<file path="config.mk">
export PLATFORM = asap7
export DESIGN_NAME = pc_ifid_stage_flat
export DESIGN_NICKNAME = d
export VERILOG_FILES = /design/src/rtl/pc_ifid_stage_if.sv /design/src/rtl/pc_ifid_stage.sv /design/src/flat_wrapper.sv
export SDC_FILE = /design/constraint.sdc
export NUM_CORES = 1
export LEC_CHECK = 0
export BUFFER_PORTS_ARGS = -buffer_cell BUFx2_ASAP7_75t_R
export CAP_MARGIN = 20
export CORE_ASPECT_RATIO = 1.2
export CORE_UTILIZATION = 30
export CORNER = BC
export CTS_CLUSTER_DIAMETER = 10
export CTS_CLUSTER_SIZE = 40
export DETAILED_ROUTE_END_ITERATION = 16
export SYNTH_ARGS = -nofsm -noshare
export SYNTH_HDL_FRONTEND = slang
export SYNTH_SLANG_ARGS = --single-unit
</file>
<file path="constraint.sdc">
# times in ps, capacitances in fF
create_clock -name clk -period 230 [get_ports clk]
set_input_delay 69 -clock clk [delete_from_list [all_inputs] [get_ports clk]]
set_output_delay 69 -clock clk [all_outputs]
set_load 0.5 [all_outputs]
</file>
<file path="src/rtl/pc_ifid_stage_if.sv">
// pc_ifid_stage_if: fetch-loop and IF/ID bundle between the PC stage (slave) and its environment (master).
interface pc_ifid_stage_if #(parameter int PC_W = 10);
    logic            stall;
    logic            flush;
    logic            redirect_valid;
    logic [PC_W-1:0] redirect_pc;
    logic [PC_W-1:0] pc;
    logic [31:0]     inst_in;
    logic [31:0]     id_inst;
    logic [PC_W-1:0] id_pc;
    logic [PC_W-1:0] id_pc_plus1;
    logic            id_valid;
    logic            halted;
    logic [31:0]     fetch_count;
    modport master (
        output stall, flush, redirect_valid, redirect_pc, inst_in,
        input  pc, id_inst, id_pc, id_pc_plus1, id_valid, halted, fetch_count
    );
    modport slave (
        input  stall, flush, redirect_valid, redirect_pc, inst_in,
        output pc, id_inst, id_pc, id_pc_plus1, id_valid, halted, fetch_count
    );
endinterface

</file>
<file path="src/rtl/pc_ifid_stage.sv">
// pc_ifid_stage: program counter plus IF/ID register with BOOT/RUN/HALT control.
// Optional capture counter enabled by defining PC_IFID_FETCH_COUNT_EN.
module pc_ifid_stage #(
    parameter int              PC_W      = 10,
    parameter logic [PC_W-1:0] RESET_PC  = '0,
    parameter logic [31:0]     HALT_INST = 32'h0000000C
) (
    input logic           clk,
    input logic           rst_n,
    pc_ifid_stage_if.slave bus
);
    typedef enum logic [1:0] {BOOT, RUN, HALT} state_t;
    state_t          state, state_nxt;
    logic [PC_W-1:0] pc_nxt, id_pc_nxt, id_pc_plus1_nxt, pc_inc;
    logic [31:0]     id_inst_nxt;
    logic            id_valid_nxt, halted_nxt, capture;
    assign pc_inc = bus.pc + 1'b1;
    always_comb begin
        state_nxt       = state;
        pc_nxt          = bus.pc;
        id_inst_nxt     = bus.id_inst;
        id_pc_nxt       = bus.id_pc;
        id_pc_plus1_nxt = bus.id_pc_plus1;
        id_valid_nxt    = bus.id_valid;
        halted_nxt      = bus.halted;
        capture         = 1'b0;
        case (state)
            BOOT: state_nxt = RUN;
            RUN: begin
                if (bus.redirect_valid) begin
                    // wrong-path slot: data captured but never marked live
                    pc_nxt          = bus.redirect_pc;
                    id_inst_nxt     = bus.inst_in;
                    id_pc_nxt       = bus.pc;
                    id_pc_plus1_nxt = pc_inc;
                    id_valid_nxt    = 1'b0;
                end else if (bus.stall) begin
                    id_valid_nxt = bus.id_valid & ~bus.flush;
                end else begin
                    id_inst_nxt     = bus.inst_in;
                    id_pc_nxt       = bus.pc;
                    id_pc_plus1_nxt = pc_inc;
                    id_valid_nxt    = ~bus.flush;
                    capture         = ~bus.flush;
                    if (!bus.flush && bus.inst_in == HALT_INST) begin
                        state_nxt  = HALT;
                        halted_nxt = 1'b1;
                    end else begin
                        pc_nxt = pc_inc;
                    end
                end
            end
            HALT: begin
                id_valid_nxt = 1'b0;
                if (bus.redirect_valid) begin
                    pc_nxt     = bus.redirect_pc;
                    halted_nxt = 1'b0;
                    state_nxt  = RUN;
                end
            end
            default: state_nxt = BOOT;
        endcase
    end
    always_ff @(posedge clk or negedge rst_n) begin
        if (!rst_n) begin
            state           <= BOOT;
            bus.pc          <= RESET_PC;
            bus.id_inst     <= '0;
            bus.id_pc       <= '0;
            bus.id_pc_plus1 <= '0;
            bus.id_valid    <= 1'b0;
            bus.halted      <= 1'b0;
        end else begin
            state           <= state_nxt;
            bus.pc          <= pc_nxt;
            bus.id_inst     <= id_inst_nxt;
            bus.id_pc       <= id_pc_nxt;
            bus.id_pc_plus1 <= id_pc_plus1_nxt;
            bus.id_valid    <= id_valid_nxt;
            bus.halted      <= halted_nxt;
        end
    end
`ifdef PC_IFID_FETCH_COUNT_EN
    always_ff @(posedge clk or negedge rst_n) begin
        if (!rst_n) bus.fetch_count <= '0;
        else if (capture) bus.fetch_count <= bus.fetch_count + 1'b1;
    end
`else
    logic unused_capture;
    assign unused_capture  = capture;
    assign bus.fetch_count = '0;
`endif
endmodule

</file>
<file path="src/flat_wrapper.sv">
// flat-port wrapper written by rule: the top's interface ports become plain ports
module pc_ifid_stage_flat 
#(
    parameter int              PC_W      = 10,
    parameter logic [PC_W-1:0] RESET_PC  = '0,
    parameter logic [31:0]     HALT_INST = 32'h0000000C
)
  (clk, rst_n, bus_stall, bus_flush, bus_redirect_valid, bus_redirect_pc, bus_inst_in, bus_pc, bus_id_inst, bus_id_pc, bus_id_pc_plus1, bus_id_valid, bus_halted, bus_fetch_count);
  pc_ifid_stage_if #(.PC_W(PC_W)) bus_i ();
  input logic clk;
  input logic rst_n;
  input wire logic [$bits(bus_i.stall)-1:0] bus_stall;
  input wire logic [$bits(bus_i.flush)-1:0] bus_flush;
  input wire logic [$bits(bus_i.redirect_valid)-1:0] bus_redirect_valid;
  input wire logic [$bits(bus_i.redirect_pc)-1:0] bus_redirect_pc;
  input wire logic [$bits(bus_i.inst_in)-1:0] bus_inst_in;
  output wire logic [$bits(bus_i.pc)-1:0] bus_pc;
  output wire logic [$bits(bus_i.id_inst)-1:0] bus_id_inst;
  output wire logic [$bits(bus_i.id_pc)-1:0] bus_id_pc;
  output wire logic [$bits(bus_i.id_pc_plus1)-1:0] bus_id_pc_plus1;
  output wire logic [$bits(bus_i.id_valid)-1:0] bus_id_valid;
  output wire logic [$bits(bus_i.halted)-1:0] bus_halted;
  output wire logic [$bits(bus_i.fetch_count)-1:0] bus_fetch_count;
  assign bus_i.stall = bus_stall;
  assign bus_i.flush = bus_flush;
  assign bus_i.redirect_valid = bus_redirect_valid;
  assign bus_i.redirect_pc = bus_redirect_pc;
  assign bus_i.inst_in = bus_inst_in;
  assign bus_pc = bus_i.pc;
  assign bus_id_inst = bus_i.id_inst;
  assign bus_id_pc = bus_i.id_pc;
  assign bus_id_pc_plus1 = bus_i.id_pc_plus1;
  assign bus_id_valid = bus_i.id_valid;
  assign bus_halted = bus_i.halted;
  assign bus_fetch_count = bus_i.fetch_count;
  pc_ifid_stage #(.PC_W(PC_W), .RESET_PC(RESET_PC), .HALT_INST(HALT_INST)) u_core (.clk(clk), .rst_n(rst_n), .bus(bus_i));
endmodule
</file>
==> impl_results.md, run 1 <==
* Hold_buf cts at 0
* Worst Setup End Kind: flop
* Tmin final at 212.0 ps
* Final setup violation count at 0
* Final hold viol count at 0
* RSZ-0062 raised after global routing: no
* Sink Count at 66
* Crit path kind: flop to flop
* Tot GR Track Use at 6.700%
* Resized cells post-CTS at 0
* CTS root buf: BUFx4
* Switching part of the total at 30.24%
* #FFs+latches synth at 66
* Dpl ws at -24.80 ps
* Die height at 16.26 um
* Worst skew pair latency at 46 ps
* Syn Area/Cell at 0.1325 sq um
* Die ar. at 225.9 sq um
* Pin count of the biggest net entering global routing at 57
* WL final at 1.195 mm
* Reg2Reg Launch Point: u_core.bus.pc[3]$_DFFE_PN0P_
* Clock Power Share at 29.4%
* Crit path DAT at 245 ps
* Detailed-route via count at 3902
* Worst path required time at 263 ps
* Share of cells above drive strength 1 at 36.92%
* Setup ws final at 17.98 ps
* Vias in the first global route at 3953
* CP max FO at 6
* Antenna diode count at 0
* Worst setup SP type: flop
* Clock Skews at 2.701 ps
* Die Wd at 13.89 um
* Max IR drop VDD at 0.003687 V
* Total grt overflow at 0
* Vias per Instance at 5.730
* DRC viols at 0
* Mapped Area at 50.87 sq um
* Yosys Warn Count at 1
* DR WL/cell at 1.755 um
* Core ar. at 166.0 sq um
* Post-layout util at 39.88%
* Logic pwr share at 29.8%
* # H-tree levels at 3
* Clk slew on worst S/H paths at 16 ps
* CP Launch Point: u_core.bus.pc[3]$_DFFE_PN0P_
* Detail Route Antenna Nets at 0
* MaxCap Viol Count at 0
* # IOs at 143
* Fillers at 881
* First-pass GRT wire length at 1.899 mm
* Synth Instances at 384
* PD cells at 16820 nW/um^2
* CTS tree: done
* Iteration-0 DRC Markers at 55
* Yosys cell types at 31
* Outcome: finished, final reports clean
* Clk buf depth at 2
* Internal Dissipation at 0.7770 mW
* 1st-pass router iterations at 3
* Hold_ws at 22.36 ps
* Crit share post-route at 92.18%
* Final Max Tran Viols at 0
* Total CTS buffers at 9
* Fmax at 4.716 GHz
* Fin nets at 620
* Worst Max-Slew Pin Slew at 90.13 ps
* Starting Density at 30.64%
* Static Leak at 31.09 nW
* Area growth, synth to finish at 30.18%
* Sequential share of power at 40.8%
* Setup TNS at 0 ps
* FP Rows at 52
* Min-delay worst type: input port to asynchronous set/reset pin
* Port buffer count at 110
* Setup Fix Bufs, Post-CTS at 0
* Relative slew margins at 71.83%
* Hpwl dp at 935.1 um
* Part of the Yosys area used for sequential elements at 49.18%
* Sw power at 0.3368 mW
* Placer Congestion at 0.5324
* Final Power at 1.114 mW
## metal layers
layer	global-route usage [%]	up-vias	wire, um
M1	-	1459	-
M2	13.07	2091	409
M3	13.62	265	587
M4	3.276	87	124
M5	2.941	0	72
M6	0	0	0
M7	0	-	0
## power groups by stage
| stage | Sequential, mW | Combinational, mW | Clock, mW |
|---|---|---|---|
| after floorplan | 0.460 | 0.225 | 0 |
| after global placement | 0.463 | 0.332 | 0 |
| after detailed placement | 0.463 | 0.334 | 0 |
| after CTS | 0.455 | 0.336 | 0.332 |
| after global routing | 0.457 | 0.354 | 0.346 |
| final | 0.454 | 0.332 | 0.328 |
## registers in the layout, summed over array words and instances, names as in the netlist
name                    count
u_core.bus.id_inst         32
u_core.bus.id_pc           10
u_core.bus.id_pc_plus1     10
u_core.bus.pc              10
u_core.state                2
u_core.bus.halted           1
u_core.bus.id_valid         1
## cells by family after synthesis
logic type | Yosys count | share of synthesized area (%)
AO/OA/AOI/OAI | 95 | 18.92
XOR/XNOR | 3 | 0.9745
buffers and inverters | 124 | 14.16
flip-flops | 66 | 49.18
other | 2 | 0.1720
AND/OR/NAND/NOR | 94 | 16.60
## critical path: stages (launching register included)
cell and delay, ps:
DFFASRHQNx1 44, OR4x1 32, OR4x2 40, OR3x1 26, XNOR2x1 19, OA211x2 26
AOI21x1 10
## cell usage after synthesis, drive strengths merged
cell	number	share of area (%)
INV	70	6.0
DFFASRHQN	66	49
AO21	56	9.6
BUF	54	8.1
AND2	36	6.2
NAND2	20	3.4
OA21	12	2.4
OAI21	9	2.1
OR4	9	1.8
OR3	8	1.4
AND3	7	1.2
OR2	7	1.2
AOI22	6	1.7
NOR2	5	0.86
AO22	4	1.0
OA211	3	0.69
AOI21	2	0.46
OR5	2	0.46
XNOR2	2	0.66
AO221	1	0.29
AO32	1	0.23
AOI221	1	0.40
TIEHI	1	0.086
TIELO	1	0.086
XOR2	1	0.32
## worst paths after layout
check | endpoint | slack [ps] | cells after the start
worst max-delay path | u_core.bus.pc[9]$_DFFE_PN0P_ | 18 | 6
worst min-delay path | u_core.bus.id_pc[7]$_DFFE_PN0P_ | 22 | 1
worst max register to register | u_core.bus.pc[9]$_DFFE_PN0P_ | 18 | 6
worst min register to register | u_core.bus.id_pc_plus1[7]$_DFFE_PN0P_ | 38 | 1
max in group asynchronous | u_core.bus.id_inst[19]$_DFFE_PN0P_ | 146 | 2
min in group clk | u_core.bus.pc[5]$_DFFE_PN0P_ | 35 | 3
## cell usage in the layout (no fill, tap or decap)
cell type,synthesis,final
BUFx2,50,112
INVx1,70,70
DFFASRHQNx1,66,66
TIEHIx1,1,66
AO21x1,56,56
AND2x2,36,36
TIELOx1,1,32
BUFx3,1,22
NAND2x1,20,20
OA21x2,12,12
OAI21x1,9,9
BUFx4,0,9
OR4x1,8,8
OR2x2,7,7
OR3x1,7,7
AND3x1,7,7
AOI22x1,6,6
NOR2x1,5,5
AO22x1,4,4
BUFx6f,2,4
OA211x2,3,3
OR5x1,2,2
AOI21x1,2,2
BUFx8,0,2
OR3x2,1,1
OR4x2,1,1
XNOR2x2,1,1
XOR2x2,1,1
AOI221x1,1,1
XNOR2x1,1,1
AO221x1,1,1
AO32x1,1,1
INVx4,0,1
BUFx12,0,1
## per-stage QoR
stage	instances	cell area, sq um
2_1_floorplan	480	55.07
3_3_place_gp	666	64.49
3_5_place_dp	666	64.49
4_1_cts	681	66.22
5_1_grt	681	66.22
6_report	681	66.22
## final cells by class
cell class / count / area, sq um / area share [%]
clock buffer: 14 / 1.648 / 2.488
clock inverter: 1 / 0.08748 / 0.1321
inverter: 70 / 3.062 / 4.624
multi-input combinational: 192 / 18.56 / 28.03
sequential: 66 / 25.02 / 37.78
tap: 104 / 3.033 / 4.579
tie: 98 / 4.287 / 6.473
timing repair buffer: 136 / 10.53 / 15.90
No activity file was read; power rests on OpenSTA's default activity.
==> run 2: changes to the inputs <==
--- a/config.mk
+++ b/config.mk
@@ -5,14 +5,15 @@
 export SDC_FILE = /design/constraint.sdc
 export NUM_CORES = 1
 export LEC_CHECK = 0
-export BUFFER_PORTS_ARGS = -buffer_cell BUFx2_ASAP7_75t_R
+export ABC_AREA = 1
 export CAP_MARGIN = 20
 export CORE_ASPECT_RATIO = 1.2
 export CORE_UTILIZATION = 30
 export CORNER = BC
 export CTS_CLUSTER_DIAMETER = 10
-export CTS_CLUSTER_SIZE = 40
+export CTS_CLUSTER_SIZE = 8
 export DETAILED_ROUTE_END_ITERATION = 16
+export DONT_BUFFER_PORTS = 1
 export SYNTH_ARGS = -nofsm -noshare
 export SYNTH_HDL_FRONTEND = slang
 export SYNTH_SLANG_ARGS = --single-unit
==> impl_results.md, run 2 <==
* Area growth, synth to finish at 12.26%
* Area leader, netlist: DFFASRHQNx1
* Placed insts at 578
* Final Max Tran Viols at 0
* Mapped Area at 54.35 sq um
* First-pass GRT wire length at 1.881 mm
* CP max FO at 4
* Largest cells by area after synthesis: DFFASRHQNx1 (46%), AO21x1 (9.8%), AND3x1 (7.1%)
* Worst Max-Slew Pin Slew at 83.09 ps
* DR WL/cell at 2.094 um
* FP Rows at 54
* Core ar. at 178.7 sq um
* Worst path required time at 161 ps
* Die height at 16.74 um
* Placer Congestion at 0.5562
* RSZ-0062 raised after global routing: no
* Fillers at 908
* Syn Area/Cell at 0.1316 sq um
* Synth Instances at 413
* Die ar. at 239.2 sq um
* Largest register by flop count: u_core.bus.id_inst
* Tmin final at 205.3 ps
* Register Area at 25.02 sq um
* Vias per Instance at 5.882
* Post-synth ARST share at 100.0%
* Synth top cells by count: DFFASRHQNx1 (66), INVx1 (64), AO21x1 (61), AND3x1 (44), BUFx2 (41)
* Part of the Yosys area used for sequential elements at 46.03%
* DRC viols at 0
* Hold_ws at 11.06 ps
* Clk slew on worst S/H paths at 18 ps
* CTS tree: done
* Worst skew pair latency at 47 ps
* Antenna diode count at 0
* Starting Density at 30.41%
* Most used DFF post-synth: DFFASRHQNx1
* Max IR drop VDD at 0.006007 V
* Die Wd at 14.29 um
* Worst Setup End Kind: output port
* Clk buf depth at 2
* Final setup violation count at 0
* Min-delay worst type: input port to asynchronous set/reset pin
* Cell chain of the critical path: INVx1
* 1st-pass router iterations at 4
* WL final at 1.246 mm
* Worst path bufs/invs at 1
* Yosys Warn Count at 1
* Resized cells post-CTS at 0
* Crit path kind: flop to output port
* Pin count of the biggest net entering global routing at 67
* Crit share post-route at 89.25%
* Post-synth top area share at 46.03%
* Top-count cell post-synth: DFFASRHQNx1
* # H-tree levels at 3
* Critical path's slowest cell: DFFASRHQNx1
* Port buffer count at 0
* Crit path DAT at 136 ps
* MaxCap Viol Count at 0
* Largest delay contributor family on the critical path: flip-flops
* Setup TNS at 0 ps
* CTS root buf: BUFx4
* Final Power at 2.013 mW
* Area of the multi-input gates at 21.97 sq um
* Static Leak at 26.02 nW
* Final hold viol count at 0
* Yosys cell types at 28
* Crit-path max cell delay at 64 ps
* Sink Count at 66
* Clock Skews at 2.401 ps
* Tot GR Track Use at 6.365%
* Fin nets at 530
* Most frequent cells in the layout: DFFASRHQNx1 (66), TIEHIx1 (66), INVx1 (64)
* Post-route insts no fill at 595
* Max reg flops at 32
* Total CTS buffers at 9
* Post-layout util at 34.14%
* # IOs at 143
* Share of cells above drive strength 1 at 13.35%
* Worst setup SP type: flop
* PD cells at 32990 nW/um^2
* Vias in the first global route at 3442
* Total grt overflow at 0
* Iteration-0 DRC Markers at 118
* Outcome: finished, final reports clean
* Fmax at 4.871 GHz
* Detail Route Antenna Nets at 0
* Hpwl dp at 959.2 um
* #FFs+latches synth at 66
* Detailed-route via count at 3500
* Relative slew margins at 74.03%
-- run 2: cell count changes in the layout (fill, tap and decap cells not counted), moves of 7 or more --
cell / change
NOR2x1: +28
AND3x1: +37
OAI21x1: +7
BUFx2: -110
OA21x2: -10
INVx2: +10
AND2x2: -32
BUFx3: -15
OR3x1: -7
-- run 2: layer usage --
| metal | wire length, um | global-route usage [%] |
|---|---|---|
| M2 | 422 | 12.28 |
| M3 | 578 | 12.40 |
| M4 | 161 | 3.969 |
| M5 | 83 | 2.752 |
| M6 | 0 | 0 |
| M7 | 0 | 0 |
-- run 2: path summary, 6_finish.rpt --
| kind | startpoint | endpoint | slack [ps] | cells after the start |
|---|---|---|---|---|
| setup / recovery | u_core.bus.pc[4]$_DFFE_PN0P_ | bus_pc[4] | 25 | 1 |
| hold / removal | rst_n | u_core.bus.id_pc_plus1[4]$_DFFE_PN0P_ | 11 | 0 |
| setup reg to reg | u_core.bus.pc[1]$_DFFE_PN0P_ | u_core.bus.id_pc_plus1[9]$_DFFE_PN0P_ | 36 | 8 |
| hold reg to reg | u_core.bus.halted$_DFFE_PN0P_ | u_core.bus.halted$_DFFE_PN0P_ | 38 | 1 |
| max in group asynchronous | rst_n | u_core.bus.id_inst[16]$_DFFE_PN0P_ | 193 | 1 |
| min in group clk | bus_flush | u_core.bus.id_valid$_DFFE_PN0P_ | 28 | 2 |
-- run 2: area by class of cell --
| type | count | share of cell area (%) |
|---|---|---|
| clock buffer | 13 | 2.939 |
| clock inverter | 2 | 0.3106 |
| inverter | 76 | 5.830 |
| multi-input combinational | 221 | 36.01 |
| sequential | 66 | 41.00 |
| tap | 108 | 5.161 |
| tie | 98 | 7.025 |
| timing repair buffer | 11 | 1.720 |
-- run 2: per-stage QoR --
step                setup slack [ps]  area [sq um]
finish                         24.72         61.02
global route                   17.25         61.02
CTS                            21.33         60.87
detailed placement             24.39         58.89
global placement               27.16         58.89
floorplan                      35.71         58.55
-- run 2: cell families after synthesis --
logic type      share of synthesized area, %
compound gates                         15.13
xor+xnor                               1.824
buf+inv                                13.39
flops                                  46.03
other cells                           0.1609
simple gates                           23.47
-- run 2: what timing repair did --
item | in CTS | in global routing
setup buffers | 0 | 0
endpoints found under the hold margin | 0 | 8
hold buffers | 0 | 2
-- run 2: where the power goes --
group / total (mW) / internal [mW] / leakage (nW) / switching, mW
clock network: 0.367 / 0.206 / 1.67 / 0.161
logic: 0.832 / 0.344 / 16.8 / 0.488
registers: 0.813 / 0.707 / 7.52 / 0.107
==> run 3: changes to the inputs <==
--- a/config.mk
+++ b/config.mk
@@ -5,7 +5,6 @@
 export SDC_FILE = /design/constraint.sdc
 export NUM_CORES = 1
 export LEC_CHECK = 0
-export ABC_AREA = 1
 export CAP_MARGIN = 20
 export CORE_ASPECT_RATIO = 1.2
 export CORE_UTILIZATION = 30
@@ -17,3 +16,4 @@
 export SYNTH_ARGS = -nofsm -noshare
 export SYNTH_HDL_FRONTEND = slang
 export SYNTH_SLANG_ARGS = --single-unit
+export TNS_END_PERCENT = 5
==> impl_results.md, run 3 (synthesized netlist as in run 1, its figures left out) <==
* Outcome: finished, final reports clean
* Final hold viol count at 0
* Detailed-route via count at 3429
* Hpwl dp at 892.8 um
* WL final at 1.141 mm
* Resized cells post-CTS at 0
* Tmin final at 211.3 ps
* Pin count of the biggest net entering global routing at 67
* Max IR drop VDD at 0.003191 V
* Core ar. at 166.0 sq um
* # IOs at 143
* FP Rows at 52
* Total CTS buffers at 9
* Worst skew pair latency at 47 ps
* Clk slew on worst S/H paths at 18 ps
* MaxCap Viol Count at 0
* Max reg flops at 32
* Post-layout util at 34.76%
* Placer Congestion at 0.5593
* Relative slew margins at 72.59%
* Total grt overflow at 0
* Crit path DAT at 245 ps
* Die height at 16.26 um
* Detail Route Antenna Nets at 0
* Sink Count at 66
* Iteration-0 DRC Markers at 85
* Hold_ws at 5.947 ps
* Die ar. at 225.9 sq um
* Clock Skews at 2.934 ps
* Worst setup SP type: flop
* Fin nets at 508
* PD cells at 17340 nW/um^2
* # H-tree levels at 3
* Worst Setup End Kind: flop
* Vias per Instance at 6.016
* Largest register by flop count: u_core.bus.id_inst
* Area of the multi-input gates at 18.56 sq um
* Die Wd at 13.89 um
* Port buffer count at 0
* Share of cells above drive strength 1 at 21.89%
* Static Leak at 25.77 nW
* Crit path kind: flop to flop
* Crit share post-route at 91.86%
* Starting Density at 30.64%
* Min-delay worst type: input port to asynchronous set/reset pin
* DRC viols at 0
* Most frequent cells in the layout: INVx1 (70), DFFASRHQNx1 (66), TIEHIx1 (66)
* Final Power at 1.001 mW
* CTS root buf: BUFx4
* RSZ-0062 raised after global routing: no
* DR WL/cell at 2.002 um
* Final Max Tran Viols at 0
* Tot GR Track Use at 6.201%
* 1st-pass router iterations at 3
* Worst path required time at 264 ps
* CP max FO at 6
* Final setup violation count at 0
* Fillers at 822
* Clk buf depth at 2
* Most common cell after layout, fill and taps aside: INVx1
* Antenna diode count at 0
* Register Area at 25.02 sq um
* Fmax at 4.733 GHz
* Area growth, synth to finish at 13.47%
* CTS tree: done
* Worst Max-Slew Pin Slew at 87.71 ps
* First-pass GRT wire length at 1.728 mm
* Vias in the first global route at 3315
[run 3: cell types whose count changed in the layout (fill, tap and decap cells not counted), moves of 7 or more]
| cell | previous run | this run |
|---|---|---|
| INVx2 | 10 | 0 |
| OA21x2 | 2 | 12 |
| BUFx3 | 7 | 22 |
| OAI21x1 | 16 | 9 |
| OR3x1 | 0 | 7 |
| AND3x1 | 44 | 7 |
| NOR2x1 | 33 | 5 |
| AND2x2 | 4 | 36 |
[run 3: path summary, 6_finish.rpt]
| check | start | slack (ps) | cells after the start | to |
|---|---|---|---|---|
| setup / recovery | u_core.bus.pc[3]$_DFFE_PN0P_ | 19 | 6 | u_core.bus.pc[9]$_DFFE_PN0P_ |
| hold / removal | rst_n | 6 | 0 | u_core.bus.id_pc[8]$_DFFE_PN0P_ |
| setup reg to reg | u_core.bus.pc[3]$_DFFE_PN0P_ | 19 | 6 | u_core.bus.pc[9]$_DFFE_PN0P_ |
| hold reg to reg | u_core.bus.id_pc_plus1[7]$_DFFE_PN0P_ | 38 | 1 | u_core.bus.id_pc_plus1[7]$_DFFE_PN0P_ |
| max in group asynchronous | rst_n | 189 | 1 | u_core.bus.id_pc_plus1[5]$_DFFE_PN0P_ |
| min in group clk | bus_redirect_pc[5] | 21 | 2 | u_core.bus.pc[5]$_DFFE_PN0P_ |
[run 3: critical path: stages (launching register included)]
cell	delay [ps]
DFFASRHQNx1	45
OR4x1	32
OR4x2	40
OR3x1	26
XNOR2x1	19
OA211x2	26
AOI21x1	9
[run 3: per-layer routing]
layer  global-route usage [%]  wire length [um]  vias up
M1                          -                 -     1236
M2                      12.20               386     1840
M3                      11.61               520      259
M4                      3.679               139       92
M5                      3.270                94        2
M6                          0                 0        0
M7                          0                 0        -
[run 3: metrics by stage]
stage                     setup slack, ps  instances  setup TNS [ps]  instance area [sq um]
final                               18.72        570               0                  57.72
after global routing                14.99        570               0                  57.72
after CTS                           18.36        569               0                  57.65
after detailed placement           -10.20        553          -65.84                  56.03
after global placement             -8.192        553          -47.96                  56.03
after floorplan                    -13.04        480          -13.04                  55.07
[run 3: timing repair]
action                    in CTS  in global routing
hold buffers                   0                  1
setup buffers                  0                  0
hold endpoints to repair       0                 13
[run 3: final cells by class]
type / instances / area share, %
tie: 98 / 7.426
clock buffer: 11 / 2.021
timing repair buffer: 24 / 3.713
sequential: 66 / 43.34
inverter: 70 / 5.304
clock inverter: 5 / 0.7830
tap: 104 / 5.254
multi-input combinational: 192 / 32.15
[run 3: power by group]
part	leakage, nW	total [mW]	internal (mW)	switching (mW)
logic	16.7	0.242	0.113	0.128
clock network	1.22	0.307	0.133	0.174
registers	7.83	0.453	0.428	0.0250
